[config.mk]
export PLATFORM = ihp-sg13g2
export DESIGN_NAME = approx_mul_arbiter
export DESIGN_NICKNAME = d
export VERILOG_FILES = /design/src/rtl/approx_mul_arbiter.sv
export SDC_FILE = /design/constraint.sdc
export NUM_CORES = 1
export LEC_CHECK = 0
export ABC_CLOCK_PERIOD_IN_PS = 2650
export BUFFER_PORTS_ARGS = -buffer_cell sg13g2_buf_2
export CORE_MARGIN = 25
export CORE_UTILIZATION = 44
export DETAILED_ROUTE_END_ITERATION = 8
export MAX_ROUTING_LAYER = Metal4
export PLACE_DENSITY = 0.64
export SLEW_MARGIN = 30
export SYNTH_ARGS = -nofsm -noshare
export SYNTH_HDL_FRONTEND = slang
export SYNTH_SLANG_ARGS = --single-unit
[constraint.sdc]
create_clock -name clk -period 2.65 [get_ports clk]
set_input_delay 0.265 -clock clk [delete_from_list [all_inputs] [get_ports clk]]
set_output_delay 0.265 -clock clk [all_outputs]
set_load 0.005 [all_outputs]
[src/rtl/approx_mul_arbiter.sv]
// approx_mul_arbiter: round-robin sharing of one 8x8 approximate multiplier.
// Optional macro APPROX_MUL_ERRSTAT_EN adds resp_exact and err_cnt outputs.

// Approximate unsigned 8x8 multiply. Conf_Bit_Mask[c] keeps partial-product
// column c (c = 0..5); a cleared bit drops that column. Columns 6..15 are
// always exact, so mask 6'h3F yields the exact product.
module unsigned_int_mul (
    input  logic [7:0]  A,
    input  logic [7:0]  B,
    input  logic [5:0]  Conf_Bit_Mask,
    output logic [15:0] R
);
    logic [15:0] keep;

    // Sum the shifted partial products with low columns gated by the mask.
    always_comb begin
        keep = {10'h3FF, Conf_Bit_Mask};
        R    = '0;
        for (int j = 0; j < 8; j++) begin
            R = R + ((16'(A & {8{B[j]}}) << j) & keep);
        end
    end
endmodule

module approx_mul_arbiter #(
    parameter int N_REQ = 4,
    parameter int ID_W  = $clog2(N_REQ)
) (
    input  logic               clk,
    input  logic               rst,
    input  logic [N_REQ-1:0]   req_valid,
    output logic [N_REQ-1:0]   req_ready,
    input  logic [N_REQ*8-1:0] req_A,
    input  logic [N_REQ*8-1:0] req_B,
    input  logic [N_REQ*6-1:0] req_mask,
    output logic               resp_valid,
    input  logic               resp_ready,
    output logic [15:0]        resp_R,
    output logic [ID_W-1:0]    resp_id
`ifdef APPROX_MUL_ERRSTAT_EN
    ,
    output logic [15:0]        resp_exact,
    output logic [31:0]        err_cnt
`endif
);
    typedef enum logic [1:0] {IDLE, MUL, RESP} state_t;

    state_t          state_q;
    logic [ID_W-1:0] last_grant_q;
    logic [7:0]      a_q, b_q;
    logic [5:0]      mask_q;
    logic [ID_W-1:0] id_q;
    logic [15:0]     resp_r_q;
    logic [ID_W-1:0] resp_id_q;
    logic            resp_valid_q;

    logic [ID_W-1:0] win_d;
    logic [ID_W-1:0] idx;
    logic            found;
    logic            opp;
    logic            grant;
    logic [7:0]      a_d, b_d;
    logic [5:0]      m_sel, mask_d;
    logic [15:0]     mul_r;

    // Round-robin search upward from the last grant, wrapping at N_REQ-1.
    always_comb begin
        win_d = last_grant_q;
        found = 1'b0;
        idx   = '0;
        for (int k = 1; k <= N_REQ; k++) begin
            idx = ID_W'((int'(last_grant_q) + k) % N_REQ);
            if (!found && req_valid[idx]) begin
                found = 1'b1;
                win_d = idx;
            end
        end
    end

    assign opp   = (state_q == IDLE) ||
                   ((state_q == RESP) && resp_ready);
    assign grant = opp && found && !rst;

    // Steer the winner's operands and drive its one-hot accept.
    always_comb begin
        a_d       = '0;
        b_d       = '0;
        m_sel     = '0;
        req_ready = '0;
        for (int i = 0; i < N_REQ; i++) begin
            if (win_d == ID_W'(i)) begin
                a_d          = req_A[i*8 +: 8];
                b_d          = req_B[i*8 +: 8];
                m_sel        = req_mask[i*6 +: 6];
                req_ready[i] = grant;
            end
        end
        mask_d = (m_sel == 6'd0) ? 6'd1 : m_sel;
    end

    unsigned_int_mul u_mul (
        .A             (a_q),
        .B             (b_q),
        .Conf_Bit_Mask (mask_q),
        .R             (mul_r)
    );

    // Sequencer: capture on grant, multiply for one cycle, hold the result.
    always_ff @(posedge clk or posedge rst) begin
        if (rst) begin
            state_q      <= IDLE;
            last_grant_q <= ID_W'(N_REQ - 1);
            a_q          <= '0;
            b_q          <= '0;
            mask_q       <= '0;
            id_q         <= '0;
            resp_r_q     <= '0;
            resp_id_q    <= '0;
            resp_valid_q <= 1'b0;
        end else begin
            if (grant) begin
                a_q          <= a_d;
                b_q          <= b_d;
                mask_q       <= mask_d;
                id_q         <= win_d;
                last_grant_q <= win_d;
            end
            unique case (state_q)
                IDLE: begin
                    if (grant) state_q <= MUL;
                end
                MUL: begin
                    resp_r_q     <= mul_r;
                    resp_id_q    <= id_q;
                    resp_valid_q <= 1'b1;
                    state_q      <= RESP;
                end
                RESP: begin
                    if (resp_ready) begin
                        resp_valid_q <= 1'b0;
                        state_q      <= grant ? MUL : IDLE;
                    end
                end
                default: state_q <= IDLE;
            endcase
        end
    end

    assign resp_valid = resp_valid_q;
    assign resp_R     = resp_r_q;
    assign resp_id    = resp_id_q;

`ifdef APPROX_MUL_ERRSTAT_EN
    logic [15:0] exact_q;
    logic [31:0] err_q;

    // Exact product alongside the result; count saturating mismatches.
    always_ff @(posedge clk or posedge rst) begin
        if (rst) begin
            exact_q <= '0;
            err_q   <= '0;
        end else begin
            if (state_q == MUL) exact_q <= {8'd0, a_q} * {8'd0, b_q};
            if (resp_valid_q && resp_ready &&
                (resp_r_q != exact_q) && (err_q != 32'hFFFF_FFFF))
                err_q <= err_q + 32'd1;
        end
    end

    assign resp_exact = exact_q;
    assign err_cnt    = err_q;
`endif
endmodule
==> key figures, run 1 <==
Yosys
  • Syn avg cell area: 13.7 um^2
  • Cell types occupying the most area after synthesis: sg13g2_dfrbpq_1 25%, sg13g2_xnor2_1 11%, sg13g2_mux4_1 9.3%
  • Top cell type by total area after synthesis: sg13g2_dfrbpq_1
  • Number of unique standard cell types used by synthesis: 31
  • Syn nets: 754
  • Number of flip-flops and latches in the synthesized netlist: 47
  • Top-area cell type share of the netlist area: 0.254
  • Yosys warns: 1
  • Main synth FF type: sg13g2_dfrbpq_1
  • Seq/Total Area, Yosys: 0.254
  • Cell area after technology mapping: 9050 um^2
  • Mapped Cells: 659

Worst setup path
  • Buffers and inverters on the worst path: 1
  • Worst Path Arrival: 2.55 ns
  • Most used cell, CP: sg13g2_xnor2_1
  • Cells on worst reg2reg path: 15
  • Crit end category: flop
  • Required @ worst endpoint: 2.70 ns
  • Largest incremental delay on the critical path: 0.24 ns
  • Max Fanout on Critical Path: 8
  • Critical Path Start Type: flop
  • Kind of cell adding the most delay to the critical path: XOR/XNOR gates
  • Slowest CP cell: sg13g2_dfrbpq_2
  • Endpoint of the worst-slack reg-to-reg timing path: resp_R[15]
  • Crit Path Class: flop to flop
  • Critical path cell sequence: nand2_2 -> xor2_1 -> xnor2_1 -> o21ai_1 -> a221oi_1 -> xor2_1 -> xnor2_1 -> xnor2_1 -> a221oi_1 -> nand3b_1 -> o21ai_1 -> nand3_1 -> buf_1 -> a21oi_1 -> a21oi_1
  • Flop2flop setup slack: 0.16 ns
  • R2r startpoint: a_q[4]

Floorplanning
  • Std-Cell Core Area: 19,900 um^2
  • Height of the die: 193 um
  • Die ar.: 37,400 um^2
  • Chip Width: 193 um
  • I/O pin cnt: 118
  • FP Rows: 37
  • Tap Cells: 0
  • Initial Util: 0.454

Clocking
  • Post-cts hold buffer count: 0
  • Clock latency at the later pin of the worst-skew pair: 0.17 ns
  • CTS tree: done
  • Clock-pin transition on the worst setup and hold timing paths: 0.03 ns
  • Clock root buffer: sg13g2_buf_8
  • Clk sink count: 47
  • Number of buffers on the longest clock path: 2
  • Clock H-tree levels: 3
  • Number of CTS-inserted buffers: 9

Job
  • Max-cap check violation count: 0

Detailed routing
  • Final routed DRC violation total: 0
  • Iter 0 DRT Violations: 296
  • Via count: 4,995
  • DR vias/cell: 6.03
  • ANT nets after route: 0
  • Average routed wire per standard cell: 25.0 um
  • Pre-antenna DRT Iters: 4
  • Wire length reported by the detailed router: 20.8 mm

Placed design
  • RD Place Congestion: 0.760
  • HPWL Detailed: 17.4 mm
  • Pre-CTS setup slack: 0.0489 ns
  • Count of buffers inserted at the top-level ports: 117
  • Placed Cells incl. Taps: 789

Cells and area
  • Most frequent cells in the layout: 131 x sg13g2_buf_2, 109 x sg13g2_nand2_1, 80 x sg13g2_o21ai_1
  • Non-Filler Instances: 829
  • Layout cell share with drive strength beyond 1: 0.204
  • Number of nets in the finished design: 925
  • Most common library cell in the layout ignoring fill and taps: sg13g2_buf_2
  • Seq. cell area: 2330 um^2
  • Area used by multi-input combinational logic: 6120 um^2
  • Fin util: 0.529
  • Number of inserted diodes: 0
  • Area added between synthesis and finish: 16.5%
  • Filler instances: 1,194

Timing
  • Number of failing hold endpoints at the final stage: 0
  • Max-slew violation count: 0
  • Final min period: 2.49 ns
  • Post-route setup slack: 0.158 ns
  • Period utilization: 0.940
  • Slew Limit Headroom: 0.849
  • Final Setup Violations: 0
  • Post-Route Skew: 0.00378 ns
  • Transition time at the pin with the least slew margin: 0.379 ns
  • Highest clock rate: 0.401 GHz
  • Number of max-fanout violations in the final report: 0

Global routing
  • Overflow left after global routing: 0
  • Pin count of the biggest net entering global routing: 9
  • Overall fraction of global-route tracks in use: 0.102
  • Number of antenna violations at the first check in global routing: 0
  • Vias in the first global route: 5,094
  • Wire length of the first global-routing pass: 31.9 mm

Status
  • Status: completed

Min path
  • Worst Hold Depth: 2
  • Hold path start: rst
  • Endpoint of the worst hold path: state_q[0]
  • Min-Delay Path Class: primary input to flop
-- kinds of logic after synthesis --
kind of cell              share of synthesized area
AOI/OAI and AO/OA                             0.147
muxes                                         0.123
buffers and inverters                        0.0740
xor gates and xnor gates                      0.146
and+or+nand+nor                               0.257
DFF                                           0.254
-- state kept, by name, summed over array words and instances, names as in the netlist --
| signal | count |
|---|---|
| id_q | 2 |
| resp_id | 2 |
| last_grant_q | 2 |
| state_q | 2 |
| a_q | 8 |
| b_q | 8 |
| mask_q | 6 |
| resp_valid | 1 |
| resp_R | 16 |
-- worst max path at each step --
stage               startpoint          to  slack (ns)  cells past startpoint
CTS                     a_q[2]  resp_R[13]        0.04                     16
finish                  a_q[4]  resp_R[15]        0.16                     15
global placement        a_q[2]  resp_R[13]        0.08                     16
detailed placement      a_q[2]  resp_R[13]        0.05                     16
floorplan               a_q[6]  resp_R[13]        0.44                     16
global route            a_q[4]  resp_R[13]       -0.05                     14
-- per-layer routing --
layer	up-vias	track usage	wire length (um)
Metal1	2651	-	-
Metal2	2253	0.158	9300
Metal3	91	0.138	10900
Metal4	0	0	592
Metal5	-	-	0
-- synthesized netlist by cell type, types with 5 or more instances --
cell             count
sg13g2_nand2_1     112
sg13g2_o21ai_1      80
sg13g2_xnor2_1      67
sg13g2_nor2_1       48
sg13g2_dfrbpq_1     47
sg13g2_a21oi_1      32
sg13g2_inv_1        25
sg13g2_buf_1        24
sg13g2_xor2_1       24
sg13g2_and2_1       23
sg13g2_mux4_1       22
sg13g2_nor3_1       17
sg13g2_mux2_1       15
sg13g2_nand2b_1     13
sg13g2_nand3_1      13
sg13g2_a221oi_1     12
sg13g2_buf_4        11
sg13g2_nand4_1      11
sg13g2_or2_1        11
sg13g2_a22oi_1       8
sg13g2_and3_1        6
sg13g2_nand2_2       6
sg13g2_nor2b_1       6
sg13g2_buf_8         5
sg13g2_nor4_1        5
-- area by class of cell --
cell class | count | share of cell area
Inverter | 25 | 0.0129
Multi-Input combinational cell | 542 | 0.580
Clock buffer | 9 | 0.0201
Sequential cell | 47 | 0.220
Clock inverter | 1 | 0.000516
Timing Repair Buffer | 205 | 0.166
-- stage by stage --
| stage | instance area, um^2 | hold WS, ns | setup TNS [ns] |
|---|---|---|---|
| 2_1_floorplan | 9050 | 0.270 | 0 |
| 3_3_place_gp | 10000 | 0.270 | 0 |
| 3_5_place_dp | 10000 | 0.275 | 0 |
| 4_1_cts | 10200 | 0.261 | 0 |
| 5_1_grt | 10600 | 0.274 | -0.0989 |
| 6_report | 10600 | 0.270 | 0 |
-- what timing repair did --
action                                  CTS  global route
setup buffers                             0            30
endpoints found under the setup margin    0             6
resized for setup                         0            34
Power of run 1 is left out: the tool's default activity adds up to more than one toggle a clock period on the data nets, which glitch-free logic cannot reach.
==> run 2: changes to the inputs <==
--- a/config.mk
+++ b/config.mk
@@ -12,3 +12,2 @@
 export DETAILED_ROUTE_END_ITERATION = 8
-export MAX_ROUTING_LAYER = Metal4
 export PLACE_DENSITY = 0.64
--- a/constraint.sdc
+++ b/constraint.sdc
@@ -3,2 +3,2 @@
 set_output_delay 0.265 -clock clk [all_outputs]
-set_load 0.005 [all_outputs]
+set_load 0.05 [all_outputs]
==> run 2 against run 1 <==
  * Hold slack improved by 0.0079 ns
  * Cell area decreased by 0.83%
  * Critical endpoint unchanged
  * Highest routed layer unchanged
  * Setup slack better by 0.039 ns
  * Wire length down 1.6%
  * Critical path depth grew 1
  * Cell count decreased by 1.1%
==> key figures, run 2 (same netlist as run 1, synthesis figures left out) <==
Min path
  • Worst Hold Depth: 2 (unchanged)
  • Min-Delay Path Class: flop to flop
  • Hold path start: resp_R[6]

Placed design
  • Pre-CTS setup slack: 0.0802 ns (+0.0313 ns)
  • HPWL Detailed: 17.2 mm (-1.0%)
  • RD Place Congestion: 0.612 (-19%)
  • Count of buffers inserted at the top-level ports: 117 (unchanged)

Global routing
  • Overflow left after global routing: 0 (unchanged)
  • Number of antenna violations at the first check in global routing: 0 (unchanged)
  • Vias in the first global route: 5,122 (+0.55%)
  • Overall fraction of global-route tracks in use: 0.0731 (-0.0291)
  • Pin count of the biggest net entering global routing: 9 (unchanged)
  • Wire length of the first global-routing pass: 31.7 mm (-0.63%)

Clocking
  • Clk sink count: 47 (unchanged)
  • Number of CTS-inserted buffers: 9 (unchanged)
  • Clock-pin transition on the worst setup and hold timing paths: 0.03 ns (about the same)
  • Clock latency at the later pin of the worst-skew pair: 0.18 ns (about the same)
  • Clock H-tree levels: 3 (unchanged)
  • Number of buffers on the longest clock path: 2 (unchanged)
  • Clock root buffer: sg13g2_buf_8
  • CTS tree: done

Detailed routing
  • Average routed wire per standard cell: 24.9 um (-0.47%)
  • Final routed DRC violation total: 0 (unchanged)
  • Pre-antenna DRT Iters: 4 (unchanged)
  • Via count: 4,952 (-0.86%)
  • ANT nets after route: 0 (unchanged)
  • Iter 0 DRT Violations: 197 (-33%)
  • DR vias/cell: 6.04 (+0.23%)
  • Wire length reported by the detailed router: 20.4 mm (-1.6%)

Worst setup path
  • Flop2flop setup slack: 0.20 ns (+0.04 ns)
  • Crit end category: flop
  • Max Fanout on Critical Path: 8 (unchanged)
  • CP startpoint: a_q[1]
  • Endpoint of the worst-slack reg-to-reg timing path: resp_R[15]
  • Cells on worst reg2reg path: 16 (+1)
  • Crit Path Class: flop to flop
  • Critical path capture point: resp_R[15]
  • R2r startpoint: a_q[1]
  • Critical Path Start Type: flop
  • Required @ worst endpoint: 2.70 ns (about the same)
  • Worst Path Arrival: 2.50 ns (-0.05 ns)

Cells and area
  • Area added between synthesis and finish: 15.6%
  • Layout cell share with drive strength beyond 1: 0.199 (-0.00508)
  • Most frequent cells in the layout: 129 x sg13g2_buf_2, 110 x sg13g2_nand2_1, 80 x sg13g2_o21ai_1
  • Max FFs per register: 16 (unchanged)
  • Filler instances: 1,209 (+1.3%)
  • Most common library cell in the layout ignoring fill and taps: sg13g2_buf_2
  • Number of inserted diodes: 0 (unchanged)
  • Number of nets in the finished design: 916 (-0.97%)

Timing
  • Final Setup Violations: 0 (unchanged)
  • Number of max-fanout violations in the final report: 0 (unchanged)
  • Number of failing hold endpoints at the final stage: 0 (unchanged)
  • Final min period: 2.45 ns (-0.0389 ns)
  • Post-route setup slack: 0.197 ns (+0.0389 ns)
  • Transition time at the pin with the least slew margin: 0.393 ns (+0.0141 ns)
  • Highest clock rate: 0.408 GHz (+1.6%)
  • Slew Limit Headroom: 0.843 (-0.00563)
  • Max-slew violation count: 0 (unchanged)
  • Post-Route Skew: 0.00484 ns (+0.00106 ns)
  • Period utilization: 0.926 (-0.0147)

Floorplanning
  • I/O pin cnt: 118 (unchanged)
  • Height of the die: 193 um (unchanged)
  • Std-Cell Core Area: 19,900 um^2 (unchanged)
  • FP Rows: 37 (unchanged)
  • Tap Cells: 0 (unchanged)
  • Die ar.: 37,400 um^2 (unchanged)
  • Chip Width: 193 um (unchanged)
  • Initial Util: 0.454 (unchanged)

Status
  • Status: completed

Job
  • Max-cap check violation count: 0 (unchanged)
-- run 2: cell types whose count changed in the layout (fill, tap and decap cells not counted), sizes merged --
cell	delta
buf	-9
-- run 2: worst max-delay path, stage by stage (launching register included) --
cell	delay (ns)
sg13g2_dfrbpq_1	0.24
sg13g2_buf_2	0.16
sg13g2_nand2_1	0.12
sg13g2_xor2_1	0.13
sg13g2_xnor2_1	0.14
sg13g2_xor2_1	0.16
sg13g2_a21oi_1	0.15
sg13g2_nor3_2	0.17
sg13g2_o21ai_1	0.10
sg13g2_and2_1	0.10
sg13g2_or3_1	0.19
sg13g2_and4_1	0.14
sg13g2_o21ai_1	0.10
sg13g2_nand3_1	0.15
sg13g2_buf_4	0.12
sg13g2_o21ai_1	0.09
sg13g2_a21oi_1	0.08
-- run 2: per-stage QoR --
stage	utilization	setup TNS (ns)	cell area, um^2	std cells	hold slack, ns
finish	0.525	0	10500	820	0.278
global route	0.525	-0.0983	10500	820	0.297
CTS	0.513	0	10200	799	0.284
detailed placement	0.502	0	10000	789	0.275
global placement	0.502	0	10000	789	0.271
floorplan	-	0	9050	659	0.278
-- run 2: area by class of cell --
class,count,area (um^2),share of cell area
Clock buffer,9,212,0.0203
Clock inverter,1,5.44,0.000520
Multi-Input combinational cell,542,6120,0.585
Sequential cell,47,2320,0.222
Inverter,25,136,0.0130
Timing Repair Buffer,196,1670,0.160
-- run 2: how the worst min path moves through the flow --
| stage | end | slack, ns |
|---|---|---|
| detailed placement | resp_R[9] | 0.27 |
| finish | resp_R[6] | 0.28 |
| CTS | resp_R[6] | 0.28 |
| global placement | resp_R[9] | 0.27 |
| floorplan | resp_R[0] | 0.28 |
| global route | resp_R[2] | 0.30 |
-- run 2: per-layer routing --
layer,wire (um),vias up,GRT usage
Metal1,-,2633,-
Metal2,9200,2227,0.158
Metal3,10600,92,0.136
Metal4,614,0,0
Metal5,0,-,0
-- run 2: what timing repair did --
| item | in CTS | in global routing |
|---|---|---|
| gates resized for setup | 0 | 29 |
| hold buffers | 0 | 0 |
| setup buffers | 0 | 21 |
| setup endpoints to repair | 0 | 6 |
Power of run 2 is left out for the same reason.
==> run 3: changes to the inputs <==
Settings changed: ABC_AREA from default to 1.
==> run 3 against run 2 <==
  * Critical path depth is 12 higher
  * Clock-buffer cell count is the same
  * Cell count grew 5.7%
  * Sequential cell count unchanged
  * Largest cell class unchanged
==> key figures, run 3 <==
Yosys
  • Number of flip-flops and latches in the synthesized netlist: 47 (unchanged)
  • Syn nets: 802 (+6.4%)
  • Cell types occupying the most area after synthesis: sg13g2_dfrbpq_1 27%, sg13g2_nand2_1 9.3%, sg13g2_xnor2_1 8.1%
  • Top cell types by occurrence after synthesis: 111 x sg13g2_nand2_1, 83 x sg13g2_inv_1, 63 x sg13g2_a21oi_1, 56 x sg13g2_nor2_1, 55 x sg13g2_nand3_1
  • Seq/Total Area, Yosys: 0.266 (+0.0120)
  • Dominant combinational cell family by area after synthesis: simple AND/OR/NAND/NOR gates
  • Yosys warns: 1 (unchanged)
  • Post-synthesis xor/xnor area fraction: 0.136 (-0.00991)
  • Syn avg cell area: 12.2 um^2 (-11%)
  • Post-synthesis share of cell area spent on and, or, nand and nor gates: 0.309 (+0.0526)
  • Cell area after technology mapping: 8650 um^2 (-4.5%)
  • Main synth FF type: sg13g2_dfrbpq_1
  • Number of unique standard cell types used by synthesis: 30 (-3.2%)
  • Post-synthesis compound-gate area fraction: 0.172 (+0.0257)
  • Mapped Cells: 707 (+7.3%)
  • Most frequent cell after synthesis: sg13g2_nand2_1
  • Multiplexer fraction of the synthesized cell area: 0 (-0.123)
  • Top cell type by total area after synthesis: sg13g2_dfrbpq_1
  • Top-area cell type share of the netlist area: 0.266 (+0.0120)

Cells and area
  • Max FFs per register: 16 (unchanged)
  • Most frequent cells in the layout: 117 x sg13g2_buf_2, 107 x sg13g2_nand2_1, 82 x sg13g2_inv_1
  • Most common library cell in the layout ignoring fill and taps: sg13g2_buf_2
  • Layout cell share with drive strength beyond 1: 0.239 (+0.0400)
  • Area added between synthesis and finish: 16.1%
  • Filler instances: 1,191 (-1.5%)
  • Number of inserted diodes: 0 (unchanged)
  • Number of nets in the finished design: 963 (+5.1%)
  • Final design area excluding fillers: 10,000 um^2 (-4.1%)

Worst setup path
  • Crit Path Class: flop to flop
  • Crit end category: flop
  • Max Fanout on Critical Path: 7 (-1)
  • Slowest CP cell: sg13g2_dfrbpq_2
  • Cells on worst reg2reg path: 28 (+12)
  • Worst Path Arrival: 2.57 ns (+0.07 ns)
  • Largest incremental delay on the critical path: 0.24 ns (about the same)
  • Critical Path Start Type: flop
  • Required @ worst endpoint: 2.70 ns (about the same)
  • R2r startpoint: b_q[1]
  • Endpoint of the worst-slack reg-to-reg timing path: resp_R[14]
  • Most used cell, CP: sg13g2_nand2_2
  • Flop2flop setup slack: 0.13 ns (-0.06 ns)

Global routing
  • Number of antenna violations at the first check in global routing: 0 (unchanged)
  • Overall fraction of global-route tracks in use: 0.0729 (-0.000148)
  • Vias in the first global route: 4,872 (-4.9%)
  • Pin count of the biggest net entering global routing: 9 (unchanged)
  • Overflow left after global routing: 0 (unchanged)
  • Wire length of the first global-routing pass: 30.8 mm (-2.7%)

Clocking
  • Clock H-tree levels: 3 (unchanged)
  • Clock root buffer: sg13g2_buf_8
  • CTS tree: done
  • Number of CTS-inserted buffers: 9 (unchanged)
  • Clock-pin transition on the worst setup and hold timing paths: 0.03 ns (about the same)
  • Number of buffers on the longest clock path: 2 (unchanged)
  • Clock latency at the later pin of the worst-skew pair: 0.17 ns (about the same)
  • Clk sink count: 47 (unchanged)

Timing
  • Slew Limit Headroom: 0.866 (+0.0230)
  • Sum of negative setup slack: 0 ns (unchanged)
  • Period utilization: 0.949 (+0.0236)
  • Transition time at the pin with the least slew margin: 0.336 ns (-0.0577 ns)
  • Number of failing hold endpoints at the final stage: 0 (unchanged)
  • Unrepaired setup endpoints after global routing: yes
  • Post-route setup slack: 0.135 ns (-0.0624 ns)
  • Max-slew violation count: 0 (unchanged)
  • Final Setup Violations: 0 (unchanged)
  • Highest clock rate: 0.398 GHz (-2.5%)
  • Post-Route Skew: 0.00327 ns (-0.00157 ns)
  • Final min period: 2.52 ns (+0.0624 ns)
  • Number of max-fanout violations in the final report: 0 (unchanged)

Detailed routing
  • Metal2 WL: 9.43 mm (+2.5%)
  • Final routed DRC violation total: 0 (unchanged)
  • Iter 0 DRT Violations: 300 (+52%)
  • Metal4 WL: 927 um (+51%)
  • Pre-antenna DRT Iters: 4 (unchanged)
  • Metal3 wire length: 9.73 mm (-8.4%)
  • Average routed wire per standard cell: 23.2 um (-6.9%)
  • Wire length reported by the detailed router: 20.1 mm (-1.6%)
  • ANT nets after route: 0 (unchanged)
  • DR vias/cell: 5.70 (-5.6%)
  • Via count: 4,942 (-0.20%)

Min path
  • Min-Delay Path Class: flop to flop
  • Worst Hold Depth: 1 (-1)
  • Hold path start: state_q[0]
  • Endpoint of the worst hold path: state_q[1]

Placed design
  • Count of buffers inserted at the top-level ports: 117 (unchanged)
  • Instance area after placement: 9480 um^2 (-5.3%)
  • Pre-CTS setup slack: -0.0108 ns (-0.0910 ns)
  • RD Place Congestion: 0.598 (-2.4%)
  • HPWL Detailed: 17.0 mm (-1.3%)

Floorplanning
  • Die ar.: 36,200 um^2 (-3.3%)
  • Height of the die: 190 um (-1.7%)
  • I/O pin cnt: 118 (unchanged)
  • Tap Cells: 0 (unchanged)
  • Chip Width: 190 um (-1.7%)
  • Std-Cell Core Area: 19,000 um^2 (-4.7%)
  • FP Rows: 36 (-2.7%)
  • Initial Util: 0.455 (+0.000854)

Job
  • Max-cap check violation count: 0 (unchanged)

Status
  • Status: completed
[run 3: worst max path at each step]
stage | startpoint | endpoint | depth (start not counted)
after detailed placement | b_q[1] | resp_R[14] | 30
after floorplan | rst | req_ready[2] | 6
after CTS | b_q[1] | resp_R[14] | 28
final | b_q[1] | resp_R[14] | 28
after global routing | b_q[1] | resp_R[14] | 29
after global placement | b_q[1] | resp_R[14] | 30
[run 3: metrics by stage]
step | cells | hold WS (ns) | util
after floorplan | 707 | 0.262 | -
after global placement | 832 | 0.272 | 0.499
after detailed placement | 832 | 0.277 | 0.499
after CTS | 842 | 0.283 | 0.511
after global routing | 867 | 0.302 | 0.528
final | 867 | 0.287 | 0.528
[run 3: routing by layer]
layer | vias to the layer above | GRT usage | share of wire
Metal5 | - | 0 | 0.0013
Metal4 | 2 | 0.00258 | 0.046
Metal3 | 130 | 0.128 | 0.48
Metal2 | 2146 | 0.165 | 0.47
Metal1 | 2664 | - | -
[run 3: repair_timing]
action,4_1_cts,5_1_grt
pin swaps,0,39
endpoints found under the hold margin,0,0
setup buffers,0,25
gates resized for setup,2,36
setup endpoints to repair,2,4
gates cloned,0,0
hold buffers,0,0
[run 3: worst max-delay path, delay by kind of cell, from the launching register on]
kind	cells	cell delay, ns
AND/OR/NAND/NOR	21	1.44
AO/OA/AOI/OAI	3	0.31
buffers and inverters	3	0.27
flip-flops	1	0.24
XOR/XNOR	1	0.12
[run 3: cell type report]
class / count / area [um^2] / share of cell area
clock buffer: 9 / 212 / 0.0211
multi-input combinational: 541 / 5420 / 0.540
sequential: 47 / 2330 / 0.232
timing repair buffer: 183 / 1600 / 0.159
clock inverter: 1 / 5.44 / 0.000542
inverter: 86 / 477 / 0.0475
[run 3: kinds of logic (layout without fill, tap and decap cells)]
logic type,count (synthesis),after routing
AO/OA/AOI/OAI,144,144
AND/OR/NAND/NOR,316,316
buffers and inverters,119,279
flip-flops,47,47
XOR/XNOR,81,81
Power of run 3 is left out for the same reason.
